==> src/rtl/uc_arbiter.sv <==
// Unit-clause arbiter: loads a literal queue from memory, then polls BCP engines round-robin,
// deduplicating literals and flagging a conflict when a literal and its negation are both queued.
module uc_arbiter #(
  parameter int unsigned UCQ_SIZE   = 16,
  parameter int unsigned UC_LENGTH  = 1024,
  parameter int unsigned NUM_ENGINE = 4,
  localparam int unsigned LW        = $clog2(UC_LENGTH)
) (
  input  logic                  clk,
  input  logic                  rst,
  input  logic                  mem2uca_valid,
  input  logic                  mem2uca_done,
  input  logic signed [LW-1:0]  mem2uca,
  input  logic                  eng2uca_valid,
  input  logic                  eng2uca_empty,
  input  logic signed [LW-1:0]  eng2uca,
  input  logic                  eng2uca_rd,
  output logic signed [LW-1:0]  uca2eng,
  output logic [NUM_ENGINE-1:0] engmask,
  output logic                  conflict
);

  localparam int unsigned PW = $clog2(UCQ_SIZE);
  localparam int unsigned CW = PW + 1;

  typedef enum logic [0:0] {StLoad, StPoll} state_e;

  state_e                r_state;
  state_e                w_state_next;
  logic signed [LW-1:0]  r_queue [UCQ_SIZE];
  logic [UCQ_SIZE-1:0]   r_valid;
  logic [PW-1:0]         r_head;
  logic [PW-1:0]         r_tail;
  logic [CW-1:0]         r_count;
  logic [NUM_ENGINE-1:0] r_engmask;
  logic                  r_conflict;

  logic                  w_push_req;
  logic signed [LW-1:0]  w_lit;
  logic signed [LW-1:0]  w_neg_lit;
  logic                  w_dup;
  logic                  w_neg;
  logic                  w_nonzero;
  logic                  w_full;
  logic                  w_pop;
  logic                  w_space;
  logic                  w_push;
  logic                  w_conf_set;
  logic                  w_stall;
  logic                  w_rotate;

  // State register
  always_ff @(posedge clk) begin
    if (rst) begin
      r_state <= StLoad;
    end else begin
      r_state <= w_state_next;
    end
  end

  // Next-state logic; POLL is left only by reset
  always_comb begin
    w_state_next = r_state;
    unique case (r_state)
      StLoad:  if (mem2uca_done) w_state_next = StPoll;
      StPoll:  w_state_next = StPoll;
      default: w_state_next = StLoad;
    endcase
  end

  // Output logic: source selection per state
  always_comb begin
    w_push_req = 1'b0;
    w_lit      = '0;
    unique case (r_state)
      StLoad: begin
        w_push_req = mem2uca_valid;
        w_lit      = mem2uca;
      end
      StPoll: begin
        w_push_req = !eng2uca_valid && !eng2uca_empty;
        w_lit      = eng2uca;
      end
      default: begin
        w_push_req = 1'b0;
        w_lit      = '0;
      end
    endcase
  end

  assign w_neg_lit = -w_lit;

  // Parallel match of the incoming literal and its negation against all live entries
  always_comb begin
    w_dup = 1'b0;
    w_neg = 1'b0;
    for (int i = 0; i < int'(UCQ_SIZE); i++) begin
      if (r_valid[i] && (r_queue[i] == w_lit))     w_dup = 1'b1;
      if (r_valid[i] && (r_queue[i] == w_neg_lit)) w_neg = 1'b1;
    end
  end

  assign w_nonzero  = (w_lit != '0);
  assign w_full     = (r_count == CW'(UCQ_SIZE));
  assign w_pop      = eng2uca_rd && (r_count != '0);
  assign w_space    = !w_full || w_pop;
  assign w_push     = w_push_req && w_nonzero && !w_dup && w_space;
  assign w_conf_set = w_push_req && w_nonzero && w_neg && !w_dup;
  assign w_stall    = w_push_req && w_nonzero && !w_dup && !w_space;
  assign w_rotate   = (r_state == StPoll) && !eng2uca_valid && !w_stall;

  always_ff @(posedge clk) begin
    if (rst) begin
      r_engmask <= '0;
    end else if ((r_state == StLoad) && mem2uca_done) begin
      r_engmask <= NUM_ENGINE'(1);
    end else if (w_rotate) begin
      r_engmask <= {r_engmask[NUM_ENGINE-2:0], r_engmask[NUM_ENGINE-1]};
    end
  end

  // Push is written after pop so a same-slot push on a full queue keeps its valid bit
  always_ff @(posedge clk) begin
    if (rst) begin
      r_valid    <= '0;
      r_head     <= '0;
      r_tail     <= '0;
      r_count    <= '0;
      r_conflict <= 1'b0;
    end else begin
      if (w_pop) begin
        r_valid[r_head] <= 1'b0;
        r_head          <= r_head + 1'b1;
      end
      if (w_push) begin
        r_queue[r_tail] <= w_lit;
        r_valid[r_tail] <= 1'b1;
        r_tail          <= r_tail + 1'b1;
      end
      case ({w_push, w_pop})
        2'b10:   r_count <= r_count + 1'b1;
        2'b01:   r_count <= r_count - 1'b1;
        default: r_count <= r_count;
      endcase
      if (w_conf_set) r_conflict <= 1'b1;
    end
  end

  assign uca2eng  = (r_count != '0) ? r_queue[r_head] : '0;
  assign engmask  = r_engmask;
  assign conflict = r_conflict;

endmodule

==> config.mk <==
export PLATFORM = ihp-sg13g2
export DESIGN_NAME = uc_arbiter
export DESIGN_NICKNAME = d
export VERILOG_FILES = /design/src/rtl/uc_arbiter.sv
export SDC_FILE = /design/constraint.sdc
export NUM_CORES = 1
export LEC_CHECK = 0
export BUFFER_PORTS_ARGS = -buffer_cell sg13g2_buf_2
export CELL_PAD_IN_SITES_DETAIL_PLACEMENT = 0
export CELL_PAD_IN_SITES_GLOBAL_PLACEMENT = 1
export CORE_MARGIN = 25
export CORE_UTILIZATION = 53
export DETAILED_ROUTE_END_ITERATION = 10
export PLACE_DENSITY = 0.93
export REMOVE_ABC_BUFFERS = 1
export SYNTH_ARGS = -nofsm -noshare
export SYNTH_HDL_FRONTEND = slang
export SYNTH_SLANG_ARGS = --single-unit
==> constraint.sdc <==
create_clock -name clk -period 2.8 [get_ports clk]
set_input_delay 0.14 -clock clk [delete_from_list [all_inputs] [get_ports clk]]
set_output_delay 0.14 -clock clk [all_outputs]
set_load 0.05 [all_outputs]
==> run metrics, run 1 <==
max-fanout violation count 1; CP peak stage delay 260 ps; Seq cells post-synth roughly 200; # Taps 0; register area share after synthesis 37.18%; mux contribution to synthesized area 20.08%; Fin Clk Skew 9.541 ps; Worst path top cell family by delay simple AND/OR/NAND/NOR gates; Post-Syn Area 26220 µm²; post-route setup TNS 0 ps; synthesized area per cell 17.81 µm²; sw power between 0.002 and 0.0025 W; Synth cell types 38; status complete, but fails checks; DRC viols 0; DRT antenna net count 0; routed via count around 12000; main combinational cell family by area after synthesis multiplexers; main flop type after synthesis dfrbpq_1; crit-path most repeated cell mux2_1; CP Buf/Inv Count 4; vias per cell 6.823; routed length per instance approximately 37 µm; Pleak 1414 nW; cell taking the most area after synthesis dfrbpq_1; WL final roughly 63000 µm; Sequential Power Share between 40% and 50%; RSZ-0062 raised after global routing false; clock sink count between 150 and 200; diode count 0; failing checks fanout limit; Die Y approximately 270 µm; drt initial violations ~960; clock latency on the worst-skew pair 380 ps; first-pass GRT wire length 92250 µm; Reg clk slew, reported paths about 30 ps; DP Cell Count between 1500 and 2000; crit path kind reg2reg; cell internal pwr roughly 0.0067 W; TritonCTS clock tree built; initial antenna violation count 0; vias in the first global route 11596; max cap viols 0; Worst Setup Start Kind flop; CP endpoint kind flop; DIE AREA about 74000 µm²; fin crit period approximately 2700 ps; clk root buf buf_8; total power slightly below 0.009 W; final setup vio count 0; Initial Util a little over half; clk buf depth 3; grt total ovfl 0; most instantiated cells after synthesis dfrbpq_1 (199), mux2_1 (184), xnor2_1 (171); final hold violation count 0; Cell Pwr Density around 310 nW/µm²; Port Buf Inserts between 40 and 50; CTS Buf Count just under 50; Synth Instances 1472; CP Max Fanout 8; DP Wirelength roughly 50000 µm; Final Cycle Share 96.22%; post-route insts no fill roughly 1700; Max IR drop VDD about 0.0042 V; worst path cell trace buf_2, mux2_1, buf_1, or2_1, or3_1, nor2_1, o21ai_1, nand3_1, nor4_2, nand2_2, buf_4, nor3_2, buf_8, mux2_1; f_max approximately 370 MHz; GRT Resource Usage Total between 10% and 20%; DRT Pass-1 Iters 5; sw frac between 20% and 30%; Core Rows 58; Compound-Gate Fraction of Synth Area 6.108%; WP data required 3050 ps; fin. max-slew vios 0; maximum number of pins on one net before global-route repair 17; arrival time at the worst endpoint between 2000 and 3000 ps; clock network power share 29.4%; post-synth top area share around 37%; # nets final approximately 1700; Hold Crit Class in2reg; simple-gate share of the synthesized area about 15%; Die Width around 270 µm; core area roughly 49000 µm²; Slew @ Worst Pin around 680 ps; combinational power share between 20% and 30%; Synth area leaders dfrbpq_1 (37%), mux2_1 (13%), xnor2_1 (9.5%); r2r setup slk 110 ps; Max transition margin between 70% and 80%; H-Tree Depth 5; post-synthesis xor/xnor area fraction around an eighth; slowest stage cell, crit path nor3_2; Ports 42; GP Congestion 0.5831; Ys Warns 1; share of cells above drive strength 1 between 10 and 15%; most frequent cell after synthesis dfrbpq_1; Synth-to-Final Area Change 10.45%
==> state kept, by name (all words and copies together), names as in the netlist, named ones only <==
register  flops
r_tail        4
r_head        4
engmask       4
r_valid      16
conflict      1
r_state       1
r_count       5
r_queue     160
==> stage by stage <==
| step | worst slack [ps] | hold WS (ps) | instance area (µm²) | util [%] |
|---|---|---|---|---|
| after floorplan | -550.9 | 192.7 | 25230 | - |
| after global placement | -40.71 | 289.4 | 27180 | 55.91 |
| after detailed placement | -96.75 | 298.9 | 27180 | 55.91 |
| after CTS | 10.45 | 57.24 | 28760 | 59.16 |
| after global routing | 5.029 | 97.21 | 28960 | 59.56 |
| final | 105.7 | 91.02 | 28960 | 59.56 |
==> power by group through the flow <==
stage               combinational, W  clock, W  sequential, W
finish                       0.00193   0.00263        0.00439
global route                 0.00205   0.00276        0.00441
CTS                          0.00189   0.00264        0.00439
detailed placement           0.00187         0        0.00442
global placement             0.00185         0        0.00441
floorplan                    0.00130         0        0.00438
==> path summary, 6_finish.rpt <==
path / start / to / cells past startpoint
setup / recovery: r_state$_SDFF_PP0_ / r_queue[9][7]$_DFFE_PP_ / 14
hold / removal: eng2uca_rd / r_count[4]$_SDFFE_PP0P_ / 4
setup reg to reg: r_state$_SDFF_PP0_ / r_queue[9][7]$_DFFE_PP_ / 14
hold reg to reg: engmask[0]$_SDFFE_PP0P_ / engmask[1]$_SDFFE_PP0P_ / 2
==> final cells by class <==
| type | instances | area (µm²) |
|---|---|---|
| clock buffer | 49 | 1504 |
| timing repair buffer | 224 | 2154 |
| sequential | 199 | 9751 |
| tie | 199 | 1444 |
| multi-input combinational | 1022 | 13930 |
| inverter | 25 | 137.9 |
| fill | 2417 | 19660 |
| clock inverter | 7 | 38.10 |
==> cell families (layout without fill, tap and decap cells) <==
family / count (synthesis) / count (layout)
AO/OA/AOI/OAI: 165 / 165
XOR/XNOR: 217 / 217
buffers and inverters: 250 / 305
flip-flops: 199 / 199
multiplexers: 236 / 236
other: 1 / 199
AND/OR/NAND/NOR: 404 / 404
==> tightest hold or removal path: stages <==
cell and delay (ps):
buf_2 80, nand3b_1 90, nand3_1 50, a21oi_1 60
==> routing by layer <==
| layer | vias up | GRT usage (%) | wire [µm] |
|---|---|---|---|
| Metal1 | 5558 | - | - |
| Metal2 | 5538 | 26.24 | 29110 |
| Metal3 | 645 | 18.08 | 28180 |
| Metal4 | 28 | 1.369 | 5856 |
| Metal5 | - | 0 | 199 |
==> timing repair <==
item	CTS	global route
hold buffers	2	0
pin swaps	3	7
endpoints found under the hold margin	6	0
gates resized for setup	2	22
setup buffers	0	12
endpoints found under the setup margin	136	150
==> placed cells by master (no fill, tap or decap), types with 31 or more instances in the layout <==
master and instances:
mux4_1 49, dfrbpq_1 198, o21ai_1 60, tiehi 199, nand2_1 62, nand3_1 32
a21oi_1 71, xnor2_1 171, buf_1 121, inv_1 31, buf_2 71, nand4_1 48
mux2_1 181, xor2_1 46, nor3_1 35, nor2_1 70, buf_8 51
Note: power is estimated with default switching activity, not from simulation.
==> inputs of run 2 (changes only) <==
--- a/config.mk
+++ b/config.mk
@@ -11,7 +11,7 @@
 export CORE_MARGIN = 25
 export CORE_UTILIZATION = 53
 export DETAILED_ROUTE_END_ITERATION = 10
-export PLACE_DENSITY = 0.93
+export PLACE_DENSITY_LB_ADDON = 0.1
 export REMOVE_ABC_BUFFERS = 1
 export SYNTH_ARGS = -nofsm -noshare
 export SYNTH_HDL_FRONTEND = slang
==> run 2 against run 1 <==
  * The run still ends with fanout limit unresolved
  * Non-clock buffer count increased by 31
  * Worst hold slack worse by 9.1 ps
  * Clock-buffer cell count stayed put
  * Critical path depth increased by 1
  * Cell count up 1.8%
  * Global-route usage rose by 0.65 points
==> run metrics, run 2 (same netlist as run 1, synthesis figures left out) <==
post-route insts no fill approximately 1800; failing checks fanout limit; drt initial violations roughly 970; Pleak 1378 nW; # Taps 0; DP Cell Count around 1700; vias per cell between 6 and 7; maximum number of pins on one net before global-route repair 17; Slew @ Worst Pin roughly 580 ps; post-route setup TNS 0 ps; Core Rows 58; Cell Pwr Density approximately 300 nW/µm²; WL Metal4 roughly 4800 µm; Area after DPL about 27000 µm²; clk buf depth 3; WP data required 3060 ps; commonest cells after routing, fill and taps aside tiehi (199), dfrbpq_1 (198), mux2_1 (182); CP Max Fanout 8; Max transition margin 76.95%; DRC viols 0; Metal2 wire length about 31000 µm; status complete, but fails checks; fin. max-slew vios 0; sw power between 0.002 and 0.0025 W; Biggest register r_queue; register area a little under 10000 µm²; Ports between 40 and 50; crit path from r_state$_SDFF_PP0_; routed via count about 12000; Initial Util 53.93%; Port Buf Inserts 41; TritonCTS clock tree built; diode count 0; clock network power share between 20 and 30%; max cap viols 0; Die Y approximately 270 µm; most common cell after layout, fill and taps aside tiehi; DRT Pass-1 Iters 5; routed length per instance roughly 38 µm; WL Metal3 between 30000 and 40000 µm; vias in the first global route between 10000 and 15000; Sequential Power Share around 49%; initial antenna violation count 0; fin crit period about 2800 ps; min-delay src eng2uca_rd; Final Cycle Share 98.42%; Regs by FF count r_queue x160, r_valid x16, r_count x5; final setup vio count 0; reg2reg start r_state$_SDFF_PP0_; DRT antenna net count 0; final hold violation count 0; cell internal pwr between 0.006 and 0.007 W; H-Tree Depth 5; clock latency on the worst-skew pair approximately 380 ps; Die Width between 200 and 300 µm; GP Congestion 0.5523; Max IR drop VDD ~0.015 V; Fin Clk Skew roughly 10 ps; share of cells above drive strength 1 between 10% and 20%; core area 48620 µm²; clock sink count approximately 200; Synth-to-Final Area Change 11.78%; grt total ovfl 0; sw frac 24.94%; Hold Crit Class in2reg; clk root buf buf_8; Design Area, Final 29310 µm²; utilization after layout between 60% and 70%; max-fanout violation count 1; crit path kind reg2reg; arrival time at the worst endpoint 3010 ps; CP endpoint kind flop; Reg clk slew, reported paths around 30 ps; area of the multi-input gates 13950 µm²; DP Wirelength ~54000 µm; combinational power share a little over a fifth; CTS Buf Count ~50; max FFs per register 160; # nets final about 1800; WL final 66850 µm; first-pass GRT wire length between 90000 and 100000 µm; f_max approximately 360 MHz; FILL cells ~2500; DIE AREA 74210 µm²; Worst Setup Start Kind flop; GRT Resource Usage Total a little under an eighth
## run 2: power by group through the flow
stage / registers [W] / clock network (W) / logic, W
after floorplan: 0.00438 / 0 / 0.00130
after global placement: 0.00442 / 0 / 0.00188
after detailed placement: 0.00443 / 0 / 0.00189
after CTS: 0.00439 / 0.00266 / 0.00190
after global routing: 0.00442 / 0.00279 / 0.00205
final: 0.00440 / 0.00266 / 0.00193
## run 2: repair_timing
action,4_1_cts,5_1_grt
pin swaps,3,13
hold buffers,1,0
endpoints found under the hold margin,1,0
resized for setup,2,12
endpoints found under the setup margin,123,151
setup buffers,1,21
## run 2: worst max-delay path: stages (launching register included)
cell,delay (ps)
dfrbpq_2,260
buf_8,120
mux2_2,290
buf_4,140
buf_1,150
xnor2_1,120
nand4_1,60
nor2_1,50
nand4_1,110
nand4_1,250
nor4_2,230
nand2_2,120
buf_2,130
nor3_2,180
buf_4,210
mux2_1,180
## run 2: routing by layer
| layer | GRT usage (%) | part of all wire, % |
|---|---|---|
| Metal2 | 27.11 | 47 |
| Metal3 | 19.79 | 46 |
| Metal4 | 1.281 | 7.2 |
| Metal5 | 0 | 0.31 |
## run 2: cell type report
class,instances,area share (%)
inverter,25,0.4705
multi-input combinational,1022,47.58
clock inverter,7,0.1300
timing repair buffer,255,8.488
tie,199,4.928
sequential,199,33.27
clock buffer,49,5.132
## run 2: final timing paths
check                                                end  slack, ps  cells past startpoint
worst max-delay path            r_queue[11][8]$_DFFE_PP_         40                     15
worst min register to register   engmask[2]$_SDFFE_PP0P_        300                      2
worst min-delay path             r_count[4]$_SDFFE_PP0P_         80                      4
worst max register to register  r_queue[11][8]$_DFFE_PP_         40                     15
## run 2: through the flow
step           hold WS, ps  power (W)  worst slack (ps)
5_1_grt              65.33   0.009262           -0.7181
2_1_floorplan        192.7   0.005675            -550.9
6_report             81.94   0.008992             44.24
4_1_cts              50.09   0.008950             2.846
3_3_place_gp         286.8   0.006299            -117.3
3_5_place_dp         293.0   0.006313            -112.9
==> inputs of run 3 (changes only) <==
==> constraint.sdc (replaced) <==
create_clock -name clk -period 2.8 [get_ports clk]
set_input_delay 0.7 -clock clk [delete_from_list [all_inputs] [get_ports clk]]
set_output_delay 0.7 -clock clk [all_outputs]
set_load 0.05 [all_outputs]
==> run 3 against run 2 <==
  * The run still ends with fanout limit unresolved
  * Worst setup slack better by 89 ps
  * Clock skew is 25 ps higher
  * Combinational power is 6% higher
  * Die area stayed put
  * Clock power hardly changed
  * Cell count is 6.9% higher
  * Flip-flop and latch count stayed put
  * Clock-buffer cell count stayed put
  * Final area is 4.7% higher
==> run metrics, run 3 (same netlist as run 1, synthesis figures left out) <==
status complete, but fails checks; failing checks fanout limit; Regs by FF count r_queue x160, r_valid x16, r_count x5; # Taps 0; RSZ-0062 raised after global routing true; Initial Util between 50% and 60%; CTS Buf Count 49; Final Cycle Share a little over nine tenths; Reg clk slew, reported paths about 30 ps; clk root buf buf_8; vias per cell about 6.4; H-Tree Depth 5; DIE AREA 74210 µm²; max cap viols 0; final hold violation count 0; DP Wirelength 54840 µm; TritonCTS clock tree built; WP data required roughly 2100 ps; # nets final 1900; Pleak ~1300 nW; Min Hold Slack 302.1 ps; Port Buf Inserts between 40 and 50; Max IR drop VDD between 0.009 and 0.01 V; arrival time at the worst endpoint between 1500 and 2000 ps; GP Congestion around 0.56; clock sink count 199; routed via count roughly 12000; FILL cells 2484; grt total ovfl 0; commonest cells after routing, fill and taps aside buf_1 (223), dfrbpq_1 (199), tiehi (199); fin crit period between 2000 and 3000 ps; Synth-to-Final Area Change 17.04%; Core Rows just under 60; vias in the first global route 11936; clock latency on the worst-skew pair roughly 400 ps; Die Y roughly 270 µm; f_max between 300 and 400 MHz; Hold Crit Class reg2reg; R2R depth 17; max FFs per register 160; maximum number of pins on one net before global-route repair 17; DP Cell Count ~1800; Slew @ Worst Pin roughly 540 ps; routed length per instance 36.34 µm; total power 0.009127 W; fin. max-slew vios 0; CP endpoint kind output pin; CTS Hold Bufs 0; Cell Pwr Density 297.4 nW/µm²; first-pass GRT wire length 98220 µm; DRT Pass-1 Iters 7; post-route insts no fill between 1500 and 2000; crit path kind reg2out; clk buf depth 3; reg2reg start r_state$_SDFF_PP0_; max-fanout violation count 1; Biggest register r_queue; initial antenna violation count 0; Worst setup endpoint uca2eng[7]; most common cell after layout, fill and taps aside buf_1; CP Max Fanout 8; diode count 0; DRT antenna net count 0; share of cells above drive strength 1 roughly 12%; Fin Clk Skew 35.17 ps; drt initial violations approximately 900; WL final just under 70000 µm; final setup vio count 0; Max transition margin 78.39%; r2r setup slk about 170 ps; Worst Setup Start Kind flop; Ports 42; Die Width roughly 270 µm; GRT Resource Usage Total around an eighth; FF-to-FF End r_queue[4][4]$_DFFE_PP_; core area 48620 µm²; DRC viols 0
run 3: changes by cell type in the layout (fill, tap and decap cells not counted), sizes merged:
cell,previous run,this run
buf,303,426
dlygate4sd3,1,0
run 3: timing repair:
action                                  CTS  global route
setup buffers                             0             3
resized for setup                         0             3
endpoints found under the setup margin    0            46
run 3: through the flow:
step           TNS [ps]  setup WS, ps  util (%)  cell area [µm²]
2_1_floorplan   -103520        -702.0         -            25230
3_3_place_gp     -19390        -192.6     59.89            29120
3_5_place_dp     -23150        -227.4     59.89            29120
4_1_cts               0         58.17     63.06            30660
5_1_grt          -32.23        -7.665     63.12            30690
6_report              0         132.9     63.12            30690
run 3: worst min-delay path by stage:
stage,endpoint,slack [ps],startpoint,cells past startpoint
3_5_place_dp,engmask[2]$_SDFFE_PP0P_,290,engmask[1]$_SDFFE_PP0P_,2
4_1_cts,engmask[2]$_SDFFE_PP0P_,300,engmask[1]$_SDFFE_PP0P_,2
5_1_grt,engmask[2]$_SDFFE_PP0P_,330,engmask[1]$_SDFFE_PP0P_,2
3_3_place_gp,engmask[3]$_SDFFE_PP0P_,290,engmask[2]$_SDFFE_PP0P_,2
6_report,engmask[2]$_SDFFE_PP0P_,300,engmask[2]$_SDFFE_PP0P_,2
2_1_floorplan,r_valid[15]$_SDFF_PP0_,280,r_valid[15]$_SDFF_PP0_,2
run 3: layer usage:
layer / up-vias / GRT usage, % / routed length, µm
Metal2: 5570 / 29.26 / 33090
Metal5: - / 0 / 135
Metal1: 5881 / - / -
Metal4: 18 / 0.2515 / 3948
Metal3: 543 / 20.07 / 31060
run 3: cell type report:
class	instances	area, µm²	share of cell area, %
Multi-Input combinational cell	1022	13910	45.31
Clock buffer	49	1504	4.901
Tie cell	199	1444	4.706
Inverter	25	137.9	0.4493
Timing Repair Buffer	377	3910	12.74
Sequential cell	199	9749	31.77
Clock inverter	7	38.10	0.1242
run 3: critical path, stage by stage (launching register included):
cell	delay, ps
dfrbpq_1	420
buf_8	200
buf_2	180
buf_1	190
mux4_1	170
mux4_1	190
nor2b_1	80
buf_2	150
run 3: power breakdown:
part | total [W] | switching (W) | internal, W
Sequential | 0.00439 | 0.000226 | 0.00417
Clock | 0.00268 | 0.000973 | 0.00171
Combinational | 0.00205 | 0.00109 | 0.000956
